## src/rtl/io_pkg.sv

```systemverilog
// Shared address map, status bit layout and helpers for the I/O port controller.
package io_pkg;

  localparam logic [3:0] ADDR_OUT_BASE = 4'h0;
  localparam logic [3:0] ADDR_IN_BASE  = 4'h8;
  localparam logic [3:0] ADDR_TXFIFO   = 4'hE;
  localparam logic [3:0] ADDR_STATUS   = 4'hF;

  localparam int ST_EMPTY     = 0;
  localparam int ST_FULL      = 1;
  localparam int ST_OVF       = 2;
  localparam int ST_COUNT_LSB = 3;

  // Occupancy is reported in a 5-bit field, so deep FIFOs saturate at 31.
  function automatic logic [4:0] sat_count5(input int unsigned c);
    return (c > 31) ? 5'd31 : c[4:0];
  endfunction

endpackage

```

## src/rtl/io_tx_fifo.sv

```systemverilog
// Byte-wide transmit FIFO with registered storage; a push while full with no
// concurrent pop is dropped and flagged with a one-cycle push_dropped pulse.
module io_tx_fifo
  import io_pkg::*;
#(
  parameter int DEPTH = 4,
  localparam int AW = $clog2(DEPTH)
) (
  input  logic        clk,
  input  logic        reset,
  input  logic        push,
  input  logic [7:0]  wdata,
  input  logic        pop,
  output logic [7:0]  rdata,
  output logic        empty,
  output logic        full,
  output logic [AW:0] count,
  output logic        push_dropped
);

  logic [DEPTH-1:0][7:0] mem_q;
  logic [AW-1:0]         wr_q, rd_q;
  logic [AW:0]           cnt_q;
  logic                  do_push, do_pop;

  assign empty        = (cnt_q == '0);
  assign full         = (cnt_q == (AW+1)'(DEPTH));
  assign count        = cnt_q;
  assign rdata        = mem_q[rd_q];
  assign do_pop       = pop && !empty;
  // When full, a simultaneous pop frees the head slot, which is the write slot.
  assign do_push      = push && (!full || do_pop);
  assign push_dropped = push && full && !do_pop;

  always_ff @(posedge clk or negedge reset) begin
    if (!reset) begin
      mem_q <= '0;
      wr_q  <= '0;
      rd_q  <= '0;
      cnt_q <= '0;
    end else begin
      if (do_push) begin
        mem_q[wr_q] <= wdata;
        wr_q        <= wr_q + AW'(1);
      end
      if (do_pop) rd_q <= rd_q + AW'(1);
      case ({do_push, do_pop})
        2'b10:   cnt_q <= cnt_q + (AW+1)'(1);
        2'b01:   cnt_q <= cnt_q - (AW+1)'(1);
        default: cnt_q <= cnt_q;
      endcase
    end
  end

endmodule

```

## src/rtl/io_port_controller.sv

```systemverilog
// Memory-mapped I/O controller: output latches, registered input ports,
// a transmit FIFO and a status register on a 4-bit address bus.
module io_port_controller
  import io_pkg::*;
#(
  parameter int NUM_OUT    = 4,
  parameter int NUM_IN     = 4,
  parameter int FIFO_DEPTH = 4,
  localparam int AW = $clog2(FIFO_DEPTH)
) (
  input  logic                  clk,
  input  logic                  reset,
  input  logic [3:0]            io_addr,
  input  logic [7:0]            io_wdata,
  output logic [7:0]            io_rdata,
  input  logic                  io_oe,
  input  logic                  io_we,
  output logic [8*NUM_OUT-1:0]  out_ports,
  input  logic [8*NUM_IN-1:0]   in_ports,
  output logic [7:0]            tx_data,
  output logic                  tx_valid,
  input  logic                  tx_ready
);

  logic [NUM_OUT-1:0][7:0] out_q;
  logic [NUM_IN-1:0][7:0]  in_q;
  logic                    ovf_q;
  logic                    fifo_empty, fifo_full, push_dropped;
  logic [AW:0]             fifo_cnt;
  logic [7:0]              status;
  logic                    fifo_push, ovf_clr;

  assign fifo_push = io_we && (io_addr == ADDR_TXFIFO);
  assign ovf_clr   = io_we && (io_addr == ADDR_STATUS) && io_wdata[ST_OVF];

  io_tx_fifo #(.DEPTH(FIFO_DEPTH)) u_fifo (
    .clk          (clk),
    .reset        (reset),
    .push         (fifo_push),
    .wdata        (io_wdata),
    .pop          (tx_valid && tx_ready),
    .rdata        (tx_data),
    .empty        (fifo_empty),
    .full         (fifo_full),
    .count        (fifo_cnt),
    .push_dropped (push_dropped)
  );

  assign tx_valid  = !fifo_empty;
  assign out_ports = out_q;

  for (genvar k = 0; k < NUM_OUT; k++) begin : g_out
    always_ff @(posedge clk or negedge reset) begin
      if (!reset)                                              out_q[k] <= '0;
      else if (io_we && (io_addr == ADDR_OUT_BASE + 4'(k)))    out_q[k] <= io_wdata;
    end
  end

  // Sticky overflow; a drop in the same cycle as a clear wins.
  always_ff @(posedge clk or negedge reset) begin
    if (!reset) begin
      in_q  <= '0;
      ovf_q <= 1'b0;
    end else begin
      in_q <= in_ports;
      if (push_dropped)  ovf_q <= 1'b1;
      else if (ovf_clr)  ovf_q <= 1'b0;
    end
  end

  assign status = {sat_count5(32'(fifo_cnt)), ovf_q, fifo_full, fifo_empty};

  always_comb begin
    io_rdata = 8'h00;
    if (io_oe) begin
      for (int k = 0; k < NUM_OUT; k++)
        if (io_addr == ADDR_OUT_BASE + 4'(k)) io_rdata = out_q[k];
      for (int k = 0; k < NUM_IN; k++)
        if (io_addr == ADDR_IN_BASE + 4'(k)) io_rdata = in_q[k];
      if (io_addr == ADDR_STATUS) io_rdata = status;
    end
  end

endmodule

```

## config.mk

```make
export PLATFORM = ihp-sg13g2
export DESIGN_NAME = io_port_controller
export DESIGN_NICKNAME = d
export VERILOG_FILES = /design/src/rtl/io_pkg.sv /design/src/rtl/io_tx_fifo.sv /design/src/rtl/io_port_controller.sv
export SDC_FILE = /design/constraint.sdc
export NUM_CORES = 1
export LEC_CHECK = 0
export BUFFER_PORTS_ARGS = -buffer_cell sg13g2_buf_2
export CAP_MARGIN = 20
export CORE_UTILIZATION = 55
export CTS_CLUSTER_SIZE = 4
export DETAILED_ROUTE_END_ITERATION = 12
export GPL_ROUTABILITY_DRIVEN = 0
export MAX_ROUTING_LAYER = Metal4
export PLACE_DENSITY_LB_ADDON = 0.05
export SLEW_MARGIN = 25
export SYNTH_ARGS = -nofsm -noshare
export SYNTH_HDL_FRONTEND = slang
export SYNTH_SLANG_ARGS = --single-unit
```

## constraint.sdc

```tcl
create_clock -name clk -period 1.5 [get_ports clk]
set_input_delay 0.225 -clock clk [delete_from_list [all_inputs] [get_ports clk]]
set_output_delay 0.225 -clock clk [all_outputs]
set_load 0.05 [all_outputs]
```

## ihp-sg13g2_excerpts/config.mk

```make
# Excerpt of ihp-sg13g2/config.mk
# A value set with ?= is a default, which the design's own settings replace.
export DONT_USE_CELLS += \
sg13g2_lgcp_1 \
sg13g2_sighold \
sg13g2_slgcp_1 \
sg13g2_dfrbp_2
export IO_PLACER_V ?= Metal2
export IO_PLACER_H ?= Metal3
export MIN_ROUTING_LAYER    ?= Metal2
export MAX_ROUTING_LAYER    ?= Metal5
```

## ihp-sg13g2_excerpts/tech.lef

```lef
# Excerpt of ihp-sg13g2/lef/sg13g2_tech.lef
LAYER Metal1
  TYPE ROUTING ;
  DIRECTION HORIZONTAL ;
  PITCH 0.42 ;
  WIDTH 0.16 ;
END Metal1
LAYER Metal2
  TYPE ROUTING ;
  DIRECTION VERTICAL ;
  PITCH 0.48 ;
  WIDTH 0.20 ;
END Metal2
LAYER Metal3
  TYPE ROUTING ;
  DIRECTION HORIZONTAL ;
  PITCH 0.42 ;
  WIDTH 0.20 ;
END Metal3
LAYER Metal4
  TYPE ROUTING ;
  DIRECTION VERTICAL ;
  PITCH 0.48 ;
  WIDTH 0.20 ;
END Metal4
LAYER Metal5
  TYPE ROUTING ;
  DIRECTION HORIZONTAL ;
  PITCH 0.42 ;
  WIDTH 0.20 ;
END Metal5
# Excerpt of ihp-sg13g2/lef/sg13g2_stdcell.lef
SITE CoreSite
  CLASS CORE ;
  SIZE 0.48 BY 3.78 ;
END CoreSite
```

## ihp-sg13g2_excerpts/setRC.tcl

```tcl
# Excerpt of ihp-sg13g2/setRC.tcl
# kohm/um and pF/um, for estimates until the routed wires are extracted.
set_layer_rc -layer Metal2 -resistance 2.53519E-03 -capacitance 1.69121E-04
set_layer_rc -layer Metal3 -resistance 1.54329E-03 -capacitance 1.82832E-04
set_layer_rc -layer Metal4 -resistance 6.31424E-04 -capacitance 1.66454E-04
set_layer_rc -layer Metal5 -resistance 6.84051E-04 -capacitance 8.57431E-05
set_wire_rc -signal -resistance 2.07259E-03 -capacitance 1.73072E-04
set_wire_rc -clock -resistance 2.48603E-03 -capacitance 1.44812E-04
```

## ihp-sg13g2_excerpts/cells.lib

```liberty
/* Parts of the Liberty data used for synthesis and timing (excerpt, values as in the source).
   Cells: for some kinds of gate, the type with the most instances after synthesis of run 1. It also
   covers part of the worst setup path after synthesis of run 1. Delay tables are given for some
   arcs of that path. Where several tables fit an arc's edges, the slowest sets its delay; tables
   that set no delay on this path are left out. Everything else is left out. */
/* ihp-sg13g2/lib/sg13g2_stdcell_typ_1p20V_25C.lib */
library (sg13g2_stdcell_typ_1p20V_25C) {
  delay_model : table_lookup;
  capacitive_load_unit (1,pf);
  leakage_power_unit : "1pW";
  time_unit : "1ns";
  voltage_unit : "1V";
  nom_temperature : 25;
  nom_voltage : 1.2;
  operating_conditions (sg13g2_stdcell_typ_1p20V_25C) {
    process : 1;
    temperature : 25;
    voltage : 1.2;
  }
  lu_table_template (TIMING_DELAY_7x7ds1) {
    variable_1 : input_net_transition;
    variable_2 : total_output_net_capacitance;
  }
  cell (sg13g2_a221oi_1) {
    area : 14.5152;
    pin (Y) {
      direction : "output";
      function : "!((A1*A2)+(B1*B2)+C1)";
      timing () {
        related_pin : "A1";
        timing_sense : negative_unate;
        timing_type : combinational;
        when : "(A2 * B1 * !B2 * !C1)";
        cell_rise (TIMING_DELAY_7x7ds1) {
          index_1 ("0.0186, 0.0966, 0.174, 0.3294, 0.6408, 1.263, 2.5074");
          index_2 ("0.001, 0.0234, 0.039, 0.0648, 0.108, 0.18, 0.3");
          values ( \
            "0.10679, 0.30735, 0.444921, 0.671691, 1.05128, 1.68375, 2.7378", \
            "0.135137, 0.3378, 0.475713, 0.703604, 1.08316, 1.71695, 2.77014", \
            "0.154811, 0.360753, 0.498959, 0.72667, 1.1073, 1.73988, 2.79421", \
            "0.183059, 0.401952, 0.541986, 0.770378, 1.15091, 1.784, 2.83895", \
            "0.219355, 0.471195, 0.61993, 0.854234, 1.2376, 1.87153, 2.92674", \
            "0.256057, 0.574737, 0.74316, 0.998888, 1.39894, 2.04265, 3.09675", \
            "0.29415, 0.717137, 0.92849, 1.22462, 1.67253, 2.3567, 3.43885" \
          );
        }
      }
    }
    pin (A1) {
      direction : "input";
      capacitance : 0.00296655;
    }
    pin (A2) {
      direction : "input";
      capacitance : 0.00300247;
    }
    pin (B1) {
      direction : "input";
      capacitance : 0.00292453;
    }
    pin (B2) {
      direction : "input";
      capacitance : 0.00302059;
    }
    pin (C1) {
      direction : "input";
      capacitance : 0.0028559;
    }
  }
  cell (sg13g2_buf_1) {
    area : 7.2576;
    cell_leakage_power : 110.317;
    pin (X) {
      direction : "output";
      function : "A";
    }
    pin (A) {
      direction : "input";
      capacitance : 0.00226339;
    }
  }
  cell (sg13g2_dfrbpq_1) {
    area : 48.9888;
    cell_leakage_power : 510.516;
    pin (Q) {
      direction : "output";
      function : "IQ";
    }
    pin (CLK) {
      direction : "input";
      capacitance : 0.00276968;
    }
    pin (D) {
      direction : "input";
      capacitance : 0.00141962;
    }
    pin (RESET_B) {
      direction : "input";
      capacitance : 0.00508666;
    }
    ff (IQ,IQN) {
      clear : "RESET_B'";
      clocked_on : "CLK";
      next_state : "D";
    }
  }
  cell (sg13g2_mux2_1) {
    area : 18.144;
    cell_leakage_power : 246.339;
    pin (X) {
      direction : "output";
      function : "(!S*A0)+(S*A1)";
    }
    pin (A0) {
      direction : "input";
      capacitance : 0.00278055;
    }
    pin (A1) {
      direction : "input";
      capacitance : 0.00288461;
    }
    pin (S) {
      direction : "input";
      capacitance : 0.00505031;
    }
  }
  cell (sg13g2_o21ai_1) {
    area : 9.072;
    cell_leakage_power : 126.64;
    pin (Y) {
      direction : "output";
      function : "!((A1+A2)*B1)";
      timing () {
        related_pin : "A2";
        timing_sense : negative_unate;
        timing_type : combinational;
        cell_rise (TIMING_DELAY_7x7ds1) {
          index_1 ("0.0186, 0.0966, 0.174, 0.3294, 0.6408, 1.263, 2.5074");
          index_2 ("0.001, 0.0234, 0.039, 0.0648, 0.108, 0.18, 0.3");
          values ( \
            "0.0584838, 0.216364, 0.323736, 0.501108, 0.797254, 1.29094, 2.11355", \
            "0.0878974, 0.251992, 0.359716, 0.537206, 0.834034, 1.32767, 2.1505", \
            "0.108542, 0.286795, 0.394957, 0.572486, 0.869307, 1.3633, 2.186", \
            "0.138326, 0.351492, 0.466028, 0.646014, 0.942668, 1.43697, 2.25916", \
            "0.182284, 0.454787, 0.590403, 0.787454, 1.09313, 1.58775, 2.4096", \
            "0.246029, 0.602823, 0.773941, 1.01491, 1.36082, 1.8818, 2.7062", \
            "0.341258, 0.812032, 1.03885, 1.34698, 1.78162, 2.39048, 3.28783" \
          );
        }
      }
    }
    pin (A1) {
      direction : "input";
      capacitance : 0.00337155;
    }
    pin (A2) {
      direction : "input";
      capacitance : 0.0033406;
    }
    pin (B1) {
      direction : "input";
      capacitance : 0.00320963;
    }
  }
}
```

# Cells and area after synthesis of run 1, for the excerpt's cell types
# cell_type n total_area_um2
set synth_cells_by_type {}
lappend synth_cells_by_type {dfrbpq_1 104 5094.8}
lappend synth_cells_by_type {mux2_1 79 1433.4}
lappend synth_cells_by_type {buf_1 23 166.9}
lappend synth_cells_by_type {o21ai_1 17 154.2}
lappend synth_cells_by_type {a221oi_1 8 116.1}
lappend synth_cells_by_type {{types not in the excerpt (27)} 155 1774.1}
lappend synth_cells_by_type {total 386 8739.6}

# Cell delays on the worst setup path before layout of run 1
# Ideal clock, no wire load.
dict set report synth_launch {
  path_type {in2out}
  port_arrival_ns 0.2250
}
# cell_type arc edge_in_out input_transition_ns fanout load_pF arc_delay_ns
set synth_arcs {}
lappend synth_arcs {buf_2 {A to X} {rise to rise} 0.0000 10 0.0254 0.0844}
lappend synth_arcs {buf_1 {A to X} {rise to rise} 0.0620 10 0.0303 0.1534}
lappend synth_arcs {nand2_1 {B to Y} {rise to fall} 0.1315 1 0.0032 0.0770}
lappend synth_arcs {o21ai_1 {A2 to Y} {fall to rise} 0.0437 1 0.0030 0.0819}
lappend synth_arcs {a21oi_1 {B1 to Y} {rise to fall} 0.0722 1 0.0030 0.0434}
lappend synth_arcs {a221oi_1 {A1 to Y} {fall to rise} 0.0544 1 0.0500 0.5560}
dict set report synth_capture {
  t_arrival_ns 1.2210
  t_required_ns 1.2750
  path_slack_ns 0.0540
}

==> results of run 1 <==
worst paths after layout:
path	end	cells past startpoint
max in group asynchronous	out_ports[13]$_DFFE_PN0P_	3
worst max-delay path	io_rdata[7]	7
worst min-delay path	u_fifo.mem_q[10]$_DFFE_PN0P_	2
worst min register to register	u_fifo.wr_q[1]$_DFFE_PN0P_	1
min in group asynchronous	in_q[5]$_DFF_PN0_	2
worst max register to register	u_fifo.mem_q[21]$_DFFE_PN0P_	5
final cells by class:
| class | count | area [sq um] | area share, % |
|---|---|---|---|
| Clock buffer | 17 | 392 | 3.64 |
| Clock inverter | 8 | 43.5 | 0.405 |
| Inverter | 11 | 59.9 | 0.557 |
| Multi-Input combinational cell | 234 | 3230 | 30.1 |
| Sequential cell | 104 | 5100 | 47.4 |
| Timing Repair Buffer | 192 | 1930 | 17.9 |
worst reg2reg max path: stages, from the launching register on:
cell and delay (ns):
dfrbpq_2 0.22, nor2_2 0.10, nand3_1 0.25, nand4_1 0.15, buf_2 0.18, mux2_1 0.19
metal layers:
layer   wire length (microns)  global-route usage, %
Metal2                   9040                   23.7
Metal3                   7720                   14.2
Metal4                    511                      0
Metal5                      0                      -
state kept, by name, indices dropped and copies added (netlist names):
register	cells
in_q	32
ovf_q	1
out_ports	32
u_fifo.wr_q	2
u_fifo.rd_q	2
u_fifo.count	3
u_fifo.mem_q	32
metrics by stage:
stage / utilization, % / hold slack [ns] / total power [mW] / cell area [sq um]
after CTS: 70.5 / 0.101 / 8.01 / 10700
final: 70.7 / 0.110 / 7.96 / 10800
after detailed placement: 64.1 / 0.302 / 6.47 / 9750
after global placement: 64.1 / 0.300 / 6.45 / 9750
after global routing: 70.7 / 0.0833 / 8.27 / 10800
after floorplan: - / 0.257 / 5.92 / 8740
synthesized netlist by cell type, types with 2 or more instances:
library cell,n
dfrbpq_1,104
mux2_1,79
buf_1,23
o21ai_1,17
a21oi_1,15
nand2_1,15
nor2_1,13
nand3_1,12
inv_1,11
nand3b_1,10
a22oi_1,9
a221oi_1,8
mux4_1,8
buf_2,7
nand2b_1,7
nand4_1,6
nor2b_1,6
buf_4,5
and2_1,4
and3_1,4
or2_1,4
xnor2_1,4
and4_1,3
a21o_1,2
nor2_2,2
nor3_1,2
where the power goes:
group          switching (mW)  internal (mW)
registers               0.266           4.42
logic                   0.960          0.827
clock network           0.659          0.822
total                    1.89           6.07
timing repair:
action | in CTS | in global routing
endpoints found under the hold margin | 32 | 0
pin swaps | 0 | 0
hold buffers | 32 | 0
gates resized for setup | 1 | 8
setup endpoints to repair | 1 | 10
kinds of logic after synthesis:
group,after synthesis,synth area share (%)
xor+xnor,4,0.664
simple gates,92,10.2
compound gates,51,6.06
flops,104,58.3
buf+inv,48,4.94
mux,87,19.9
==> metrics, run 1 <==
Hold Violations, Final 0; Post-CTS Setup Repair Bufs 0; Critical Path RT roughly 1.3 ns; final non-filler cell total ~570; Iter 0 DRT Violations slightly below 300; # IOs 98; via count about 3.5k; Detail Route Antenna Nets 0; PortBufs 97; cell leakage power roughly 370 nW; ratio of final minimum period to clock period a little over nine tenths; worst-path fanout max 8; CTS H-Tree Depth 4; commonest non-fill, non-tap cell in the layout buf_2; Pwr per Cell Area ~740 nW/um^2; reg2reg setup slack 0.29 ns; setup violators final 0; CTS max path bufs 2; crit path buf inv count 4; Die X-Extent 161 microns; Die Y 161 microns; Total Routing Usage GR 12.8%; Mapped Area between 8000 and 9000 sq um; Rows 32; Critical Path Sink Type output pin; Max IR drop VDD around 8800 uV; HP Class in2reg; number of nets in the layout between 600 and 700; initial core utilization a little under three fifths; Post-Syn Nets 435; vias per inst between 6 and 7; Worst-Skew Late Latency between 0.3 and 0.4 ns; normalized max-slew margin 90.0%; largest net degree at the start of global routing 17; drt total wl roughly 17,000 microns; Final Slew Violations 0; Yosys reg bits ~100; initial antenna violation count 0; Core Area about 15,000 sq um; Distinct cells, synth 32; root buffer cell buf_4; crit-path max cell delay ~0.19 ns; Max Cap Viol 0; crit start category input pin; Worst R2R Start u_fifo.count[0]$_DFFE_PN0P_; synth-to-layout area growth 23.1%; ant diodes 0; most frequent cells in the layout buf_2 (106), dfrbpq_1 (103), mux2_1 (79); CTS buffer count 17; # Taps 0; DRC violations left 0; Worst-Margin Slew 0.252 ns; layout cell share with drive strength beyond 1 between 20% and 30%; Arrival @ worst endpoint ~1.2 ns; dominant cells by area after synthesis dfrbpq_1 (58%), mux2_1 (16%), mux4_1 (3.5%); CTS tree built; Worst path most repeated cell buf_2; Detail Placement HPWL 13,100 microns; grt total ovfl 0; max-fanout violation count 1; first-pass GRT wire length between 20,000 and 30,000 microns; register area share after synthesis 58.3%; DP Cell Count slightly above 500; Fillers between 600 and 700; clk_skew roughly 0.0036 ns; post-DR wirelength/cell 30.5 microns; family with the most delay on the worst path buffers and inverters; Tmin final ~1.4 ns; top cell type's share of synthesized area 58.3%; drt first pass iters 4; die area ~26,000 sq um; Avg Inst Size Synth roughly 23 sq um; Critical Path, Cell by Cell buf_2 > buf_2 > inv_1 > nor2_1 > a22oi_1 > a21oi_1 > buf_2; cells after synthesis between 300 and 400; critical path class in2out; Critical Path Source io_addr[1]; vias in the first global route about 3.8k; final setup margin 0.0783 ns; Fin Setup TNS 0 ns; RSZ-0062 raised after global routing no; fmax between 700 and 800 MHz; yosys warns 1; Synth Flop Type dfrbpq_1; Sink Count 104; area leader, netlist dfrbpq_1; CP max stage cell buf_2; clock-pin transition on the worst setup and hold timing paths around 0.040 ns; hold path start io_wdata[2]; worst slack, placed 0.0673 ns; failing checks max-fanout violations; status finished with violations
(Power assumes the default switching activity.)
==> run 2: changes to the inputs <==
--- a/config.mk
+++ b/config.mk
@@ -7,7 +7,7 @@
 export LEC_CHECK = 0
 export BUFFER_PORTS_ARGS = -buffer_cell sg13g2_buf_2
 export CAP_MARGIN = 20
-export CORE_UTILIZATION = 55
+export CORE_UTILIZATION = 50
 export CTS_CLUSTER_SIZE = 4
 export DETAILED_ROUTE_END_ITERATION = 12
 export GPL_ROUTABILITY_DRIVEN = 0
==> constraint.sdc (replaced) <==
create_clock -name clk -period 1.2 [get_ports clk]
set_input_delay 0.18 -clock clk [delete_from_list [all_inputs] [get_ports clk]]
set_output_delay 0.18 -clock clk [all_outputs]
set_load 0.05 [all_outputs]
==> run 2 against run 1 <==
Against the previous run: the run ends with max-fanout violations, negative setup slack unresolved; worst setup slack got worse by 0.24 ns; final area increased by 5.4%; non-clock buffer count increased by 26; sequential share of layout area decreased by 2.3 points; die area rose by 7.8%; combinational power increased by 37%; routed wire length is 0.53% higher; cell count rose by 4.6%; clock-buffer cell count did not move; clock skew increased by 0.011 ns; core utilization is 3.6 points lower; total power up 28%; critical path type is now reg2out; highest routed layer unchanged.
==> metrics, run 2 (synthesis results as in run 1) <==
status finished with violations; failing checks max-fanout violations, negative setup slack; worst slack, placed -0.0947 ns (-0.162 ns); crit-path max cell delay 0.23 ns (+0.04 ns); first-pass GRT wire length 27,200 microns (+2.2%); combinational share of power 24.1% (+1.6 points); # IOs 98 (unchanged); cell leakage power 445 nW (+21%); Hold Violations, Final 0 (unchanged); crit start category flip-flop; Worst-Skew Late Latency 0.34 ns (about the same); Final Slew Violations 0 (unchanged); Flop pwr share 57.5% (-1.4 points); Tmin final between 1 and 1.5 ns; DRC violations left 0 (unchanged); Rows 34 (+6.3%); worst-path fanout max 4 (-4); total power draw 10.2 mW (+28%); clk_skew 0.0148 ns (+0.0111 ns); Critical Path Sink Type output pin; commonest non-fill, non-tap cell in the layout buf_2; via count 3,555 (+0.65%); Die Y 167 microns (+3.8%); Fin Setup TNS -0.493 ns (-0.493 ns); HP Class in2reg; Sink Count 104 (unchanged); Metal4 WL 276 microns (-46%); critical path class reg2out; ratio of final minimum period to clock period 113%; number of nets in the layout 635 (+4.3%); Detail Placement HPWL 13,300 microns (+1.8%); largest net degree at the start of global routing 17 (unchanged); most frequent cells in the layout buf_2 (98), dfrbpq_1 (93), mux2_1 (79); Util after Layout 67.1% (-3.6 points); initial core utilization 51.7% (-5.7 points); fmax 736 MHz; initial antenna violation count 0 (unchanged); Critical Path, Cell by Cell nand2_2 > o21ai_1 > a21oi_1 > a221oi_1 > buf_4; switching pwr 2.39 mW (+27%); drt first pass iters 4 (unchanged); normalized max-slew margin 90.5% (+0.48 points); layout cell share with drive strength beyond 1 29.6% (+5.5 points); root buffer cell buf_4; CTS H-Tree Depth 4 (unchanged); Metal3 routed WL 7740 microns (+0.32%); CTS max path bufs 2 (unchanged); Internal Power 7.77 mW (+28%); family with the most delay on the worst path compound AO/OA/AOI/OAI gates; Sw Ratio 23.5% (-0.15 points); Max IR drop VDD 7680 uV (-13%); Arrival @ worst endpoint 1.18 ns (-0.02 ns); drt total wl 17,400 microns (+0.53%); clock-pin transition on the worst setup and hold timing paths 0.04 ns (about the same); Fillers 762 (+22%); synth-to-layout area growth 29.7%; max-fanout violation count 1 (unchanged); setup violators final 7 (+7); top routing layer in use Metal4; grt total ovfl 0 (unchanged); Critical Path RT 1.02 ns (-0.25 ns); Iter 0 DRT Violations 222 (-23%); vias in the first global route 3,865 (+2.7%); DP Cell Count 528 (+3.7%); final non-filler cell total 592 (+4.6%); CP max stage cell a221oi_1; Min Hold Slack 0.0875 ns (-0.0228 ns); Worst-Margin Slew 0.239 ns (-0.0121 ns); dpl cell area 10,100 sq um (+3.5%); Core Area 16,900 sq um (+11%); die area 28,000 sq um (+7.8%); final std cell area, no fill 11,300 sq um (+5.4%); CTS buffer count 17 (unchanged); PortBufs 97 (unchanged); Pwr per Cell Area 897 nW/um^2 (+21%); ant diodes 0 (unchanged); CTS tree built; # Taps 0 (unchanged); Max Cap Viol 0 (unchanged); vias per inst 6.01 (-3.8%); Detail Route Antenna Nets 0 (unchanged); Die X-Extent 167 microns (+3.8%); Total Routing Usage GR 12.0% (-0.82 points); Clock Power Share 18.4% (-0.2 points); final setup margin -0.158 ns (-0.237 ns); DRT Metal2 WL 9340 microns (+3.3%); crit path buf inv count 1 (-3); RSZ-0062 raised after global routing yes; post-DR wirelength/cell 29.3 microns (-3.9%)
## run 2: cell count changes in the layout (fill, tap and decap cells not counted), moves of 4 or more
cell / change
a21oi_1: -6
a21oi_2: +6
buf_1: +4
buf_2: -8
buf_4: +15
buf_8: +15
dfrbpq_1: -10
dfrbpq_2: +10
## run 2: path summary, 6_finish.rpt
kind / from / end / slack (ns) / depth (start not counted)
max: u_fifo.count[0]$_DFFE_PN0P_ / io_rdata[3] / -0.16 / 5
min: tx_ready / u_fifo.rd_q[0]$_DFFE_PN0P_ / 0.09 / 3
max reg2reg: u_fifo.count[2]$_DFFE_PN0P_ / u_fifo.mem_q[31]$_DFFE_PN0P_ / 0.17 / 6
min reg2reg: u_fifo.rd_q[1]$_DFFE_PN0P_ / u_fifo.rd_q[1]$_DFFE_PN0P_ / 0.28 / 1
max in group asynchronous: reset / u_fifo.mem_q[18]$_DFFE_PN0P_ / 0.66 / 3
min in group asynchronous: reset / out_ports[27]$_DFFE_PN0P_ / 0.12 / 1
## run 2: routing by layer
| metal | GRT usage [%] | up-vias |
|---|---|---|
| Metal1 | - | 1878 |
| Metal2 | 21.9 | 1619 |
| Metal3 | 13.5 | 58 |
| Metal4 | 0 | 0 |
| Metal5 | - | - |
## run 2: timing repair
action,4_1_cts,5_1_grt
gates cloned,0,0
endpoints found under the setup margin,17,18
pin swaps,5,7
gates resized for setup,34,9
endpoints found under the hold margin,32,0
hold buffers,32,0
setup buffers,4,3
## run 2: power groups by stage
| stage | clock network (mW) | registers (mW) | logic [mW] |
|---|---|---|---|
| floorplan | 0 | 6.16 | 1.25 |
| global placement | 0 | 5.89 | 2.23 |
| detailed placement | 0 | 5.90 | 2.24 |
| CTS | 1.91 | 5.85 | 2.43 |
| global route | 2.03 | 5.90 | 2.59 |
| finish | 1.87 | 5.84 | 2.45 |
## run 2: cell type report
cell class | count | area, sq um | share of cell area (%)
multi-input combinational | 234 | 3270 | 28.8
clock inverter | 8 | 43.5 | 0.384
clock buffer | 17 | 392 | 3.46
timing repair buffer | 218 | 2460 | 21.7
sequential | 104 | 5110 | 45.1
inverter | 11 | 59.9 | 0.528
## run 2: worst register-to-register path, stage by stage, from the launching register on
cell	delay, ns
dfrbpq_2	0.21
buf_1	0.10
nand3_1	0.05
buf_4	0.10
and4_1	0.18
buf_8	0.10
mux2_1	0.16
==> run 3: changes to the inputs <==
--- a/config.mk
+++ b/config.mk
@@ -7,7 +7,7 @@
 export LEC_CHECK = 0
 export BUFFER_PORTS_ARGS = -buffer_cell sg13g2_buf_2
 export CAP_MARGIN = 20
-export CORE_UTILIZATION = 50
+export CORE_UTILIZATION = 55
 export CTS_CLUSTER_SIZE = 4
 export DETAILED_ROUTE_END_ITERATION = 12
 export GPL_ROUTABILITY_DRIVEN = 0
==> constraint.sdc (replaced) <==
create_clock -name clk -period 1.3 [get_ports clk]
set_input_delay 0.195 -clock clk [delete_from_list [all_inputs] [get_ports clk]]
set_output_delay 0.195 -clock clk [all_outputs]
set_load 0.05 [all_outputs]
==> run 3 against run 2 <==
Against the previous run: the run still ends with max-fanout violations, negative setup slack unresolved; worst setup slack better by 0.13 ns; cell count decreased by 2.0%; clock-buffer cell count unchanged; critical path depth is the same; sequential share of layout area grew 0.62 points.
==> metrics, run 3 (synthesis results as in run 1) <==
final non-filler cell total 580 (-2.0%); setup violators final 1 (-6); Critical Path, Cell by Cell nand2_2 > o21ai_1 > a21oi_1 > a221oi_1 > buf_4; CTS H-Tree Depth 4 (unchanged); commonest non-fill, non-tap cell in the layout buf_2; critical path class reg2out; status finished with violations; root buffer cell buf_4; Critical Path Source u_fifo.count[0]$_DFFE_PN0P_; worst-path fanout max 5 (+1); cell leakage power 347 nW (-22%); # Taps 0 (unchanged); Worst R2R Start u_fifo.count[0]$_DFFE_PN0P_; HP Class in2reg; most frequent cells in the layout buf_2 (99), dfrbpq_1 (91), mux2_1 (79); Iter 0 DRT Violations 278 (+25%); fmax 754 MHz; Die Y 161 microns (-3.7%); hold path start io_wdata[2]; largest net degree at the start of global routing 17 (unchanged); drt total wl 17,500 microns (+1.1%); CTS max path bufs 2 (unchanged); worst slack, placed -0.0137 ns (+0.0810 ns); DRC violations left 0 (unchanged); number of nets in the layout 623 (-1.9%); Max Cap Viol 0 (unchanged); Final Slew Violations 0 (unchanged); Max IR drop VDD 20,100 uV (+160%); RSZ-0062 raised after global routing yes; Min Hold Slack 0.0811 ns (-0.00635 ns); initial core utilization 57.5% (+5.7 points); initial antenna violation count 0 (unchanged); failing checks max-fanout violations, negative setup slack; synth-to-layout area growth 28.1%; Arrival @ worst endpoint 1.13 ns (-0.05 ns); CP max stage cell dfrbpq_2; Detail Placement HPWL 13,300 microns (+0.27%); Tmin final about 1.3 ns; Critical Path RT 1.11 ns (+0.09 ns); Worst-Skew Late Latency 0.34 ns (about the same); Die X-Extent 161 microns (-3.7%); max-fanout violation count 1 (unchanged); Pwr per Cell Area 834 nW/um^2 (-6.9%); crit start category flip-flop; final setup margin -0.0259 ns (+0.132 ns); first-pass GRT wire length 27,100 microns (-0.58%); layout cell share with drive strength beyond 1 28.8% (-0.77 points); vias per inst 6.25 (+4.1%); Hold Violations, Final 0 (unchanged); Total Routing Usage GR 12.8% (+0.86 points); post-DR wirelength/cell 30.2 microns (+3.2%); Sink Count 104 (unchanged); ant diodes 0 (unchanged); via count 3,624 (+1.9%); clock-pin transition on the worst setup and hold timing paths 0.04 ns (about the same); CTS tree built; Rows 32 (-5.9%); clk_skew 0.00428 ns (-0.0105 ns); # IOs 98 (unchanged); Detail Route Antenna Nets 0 (unchanged); total power draw 9.34 mW (-8.1%); Critical Path Sink Type output pin; vias in the first global route 3,907 (+1.1%); grt total ovfl 0 (unchanged); Worst-Margin Slew 0.222 ns (-0.0178 ns); normalized max-slew margin 91.2% (+0.71 points); die area 25,900 sq um (-7.2%); CTS buffer count 17 (unchanged); Core Area 15,200 sq um (-10%); drt first pass iters 4 (unchanged); ratio of final minimum period to clock period 102%; DP Cell Count 513 (-2.8%); crit-path max cell delay 0.22 ns (about the same); PortBufs 97 (unchanged)
-- run 3: changes by cell type in the layout (fill, tap and decap cells not counted), moves of 2 or more --
cell | previous run | this run
buf_4 | 19 | 6
buf_1 | 53 | 51
buf_8 | 33 | 35
dfrbpq_1 | 93 | 91
dfrbpq_2 | 11 | 13
-- run 3: worst paths after layout --
path | to | slack, ns | depth (start not counted)
max in group asynchronous | u_fifo.mem_q[18]$_DFFE_PN0P_ | 0.74 | 3
setup reg to reg | u_fifo.mem_q[13]$_DFFE_PN0P_ | 0.18 | 6
hold reg to reg | u_fifo.rd_q[1]$_DFFE_PN0P_ | 0.28 | 1
hold / removal | u_fifo.mem_q[2]$_DFFE_PN0P_ | 0.08 | 2
min in group asynchronous | in_q[5]$_DFF_PN0_ | 0.21 | 2
setup / recovery | io_rdata[3] | -0.03 | 5
-- run 3: layout make-up --
| cell class | count | area (sq um) |
|---|---|---|
| inverters | 11 | 59.9 |
| clock inverters | 8 | 43.5 |
| flip-flops and latches | 104 | 5120 |
| multi-input cells | 234 | 3270 |
| clock buffers | 17 | 392 |
| fillers | 622 | 4020 |
| repair buffers | 206 | 2310 |
-- run 3: repair_timing --
| item | in CTS | in global routing |
|---|---|---|
| setup endpoints to repair | 15 | 17 |
| gates resized for setup | 19 | 23 |
| endpoints found under the hold margin | 32 | 0 |
| hold buffers | 32 | 0 |
| setup buffers | 1 | 10 |
| pin swaps | 2 | 11 |
-- run 3: stage by stage --
stage | util, % | cell area [sq um] | TNS [ns]
global route | 73.6 | 11200 | -0.452
CTS | 72.6 | 11000 | -0.0860
global placement | 65.5 | 9960 | -0.0335
finish | 73.6 | 11200 | -0.0259
floorplan | - | 8770 | -0.0357
detailed placement | 65.5 | 9960 | -0.0137
-- run 3: routing by layer --
layer | wire length (microns) | global-route usage, % | vias to the layer above
Metal5 | 0 | - | -
Metal4 | 386 | 0.0697 | 0
Metal3 | 7890 | 14.9 | 77
Metal2 | 9270 | 22.9 | 1688
Metal1 | - | - | 1859
-- run 3: critical path: cells and delay by family, from the launching register on --
| family | cells | cell delay (ns) |
|---|---|---|
| buffers and inverters | 1 | 0.18 |
| AO/OA/AOI/OAI | 3 | 0.35 |
| AND/OR/NAND/NOR | 1 | 0.05 |
| flip-flops | 1 | 0.22 |
-- run 3: power by group --
part           switching, mW  total [mW]  internal (mW)
sequential             0.279        5.40           5.12
combinational           1.17        2.22           1.05
clock                  0.772        1.72          0.948
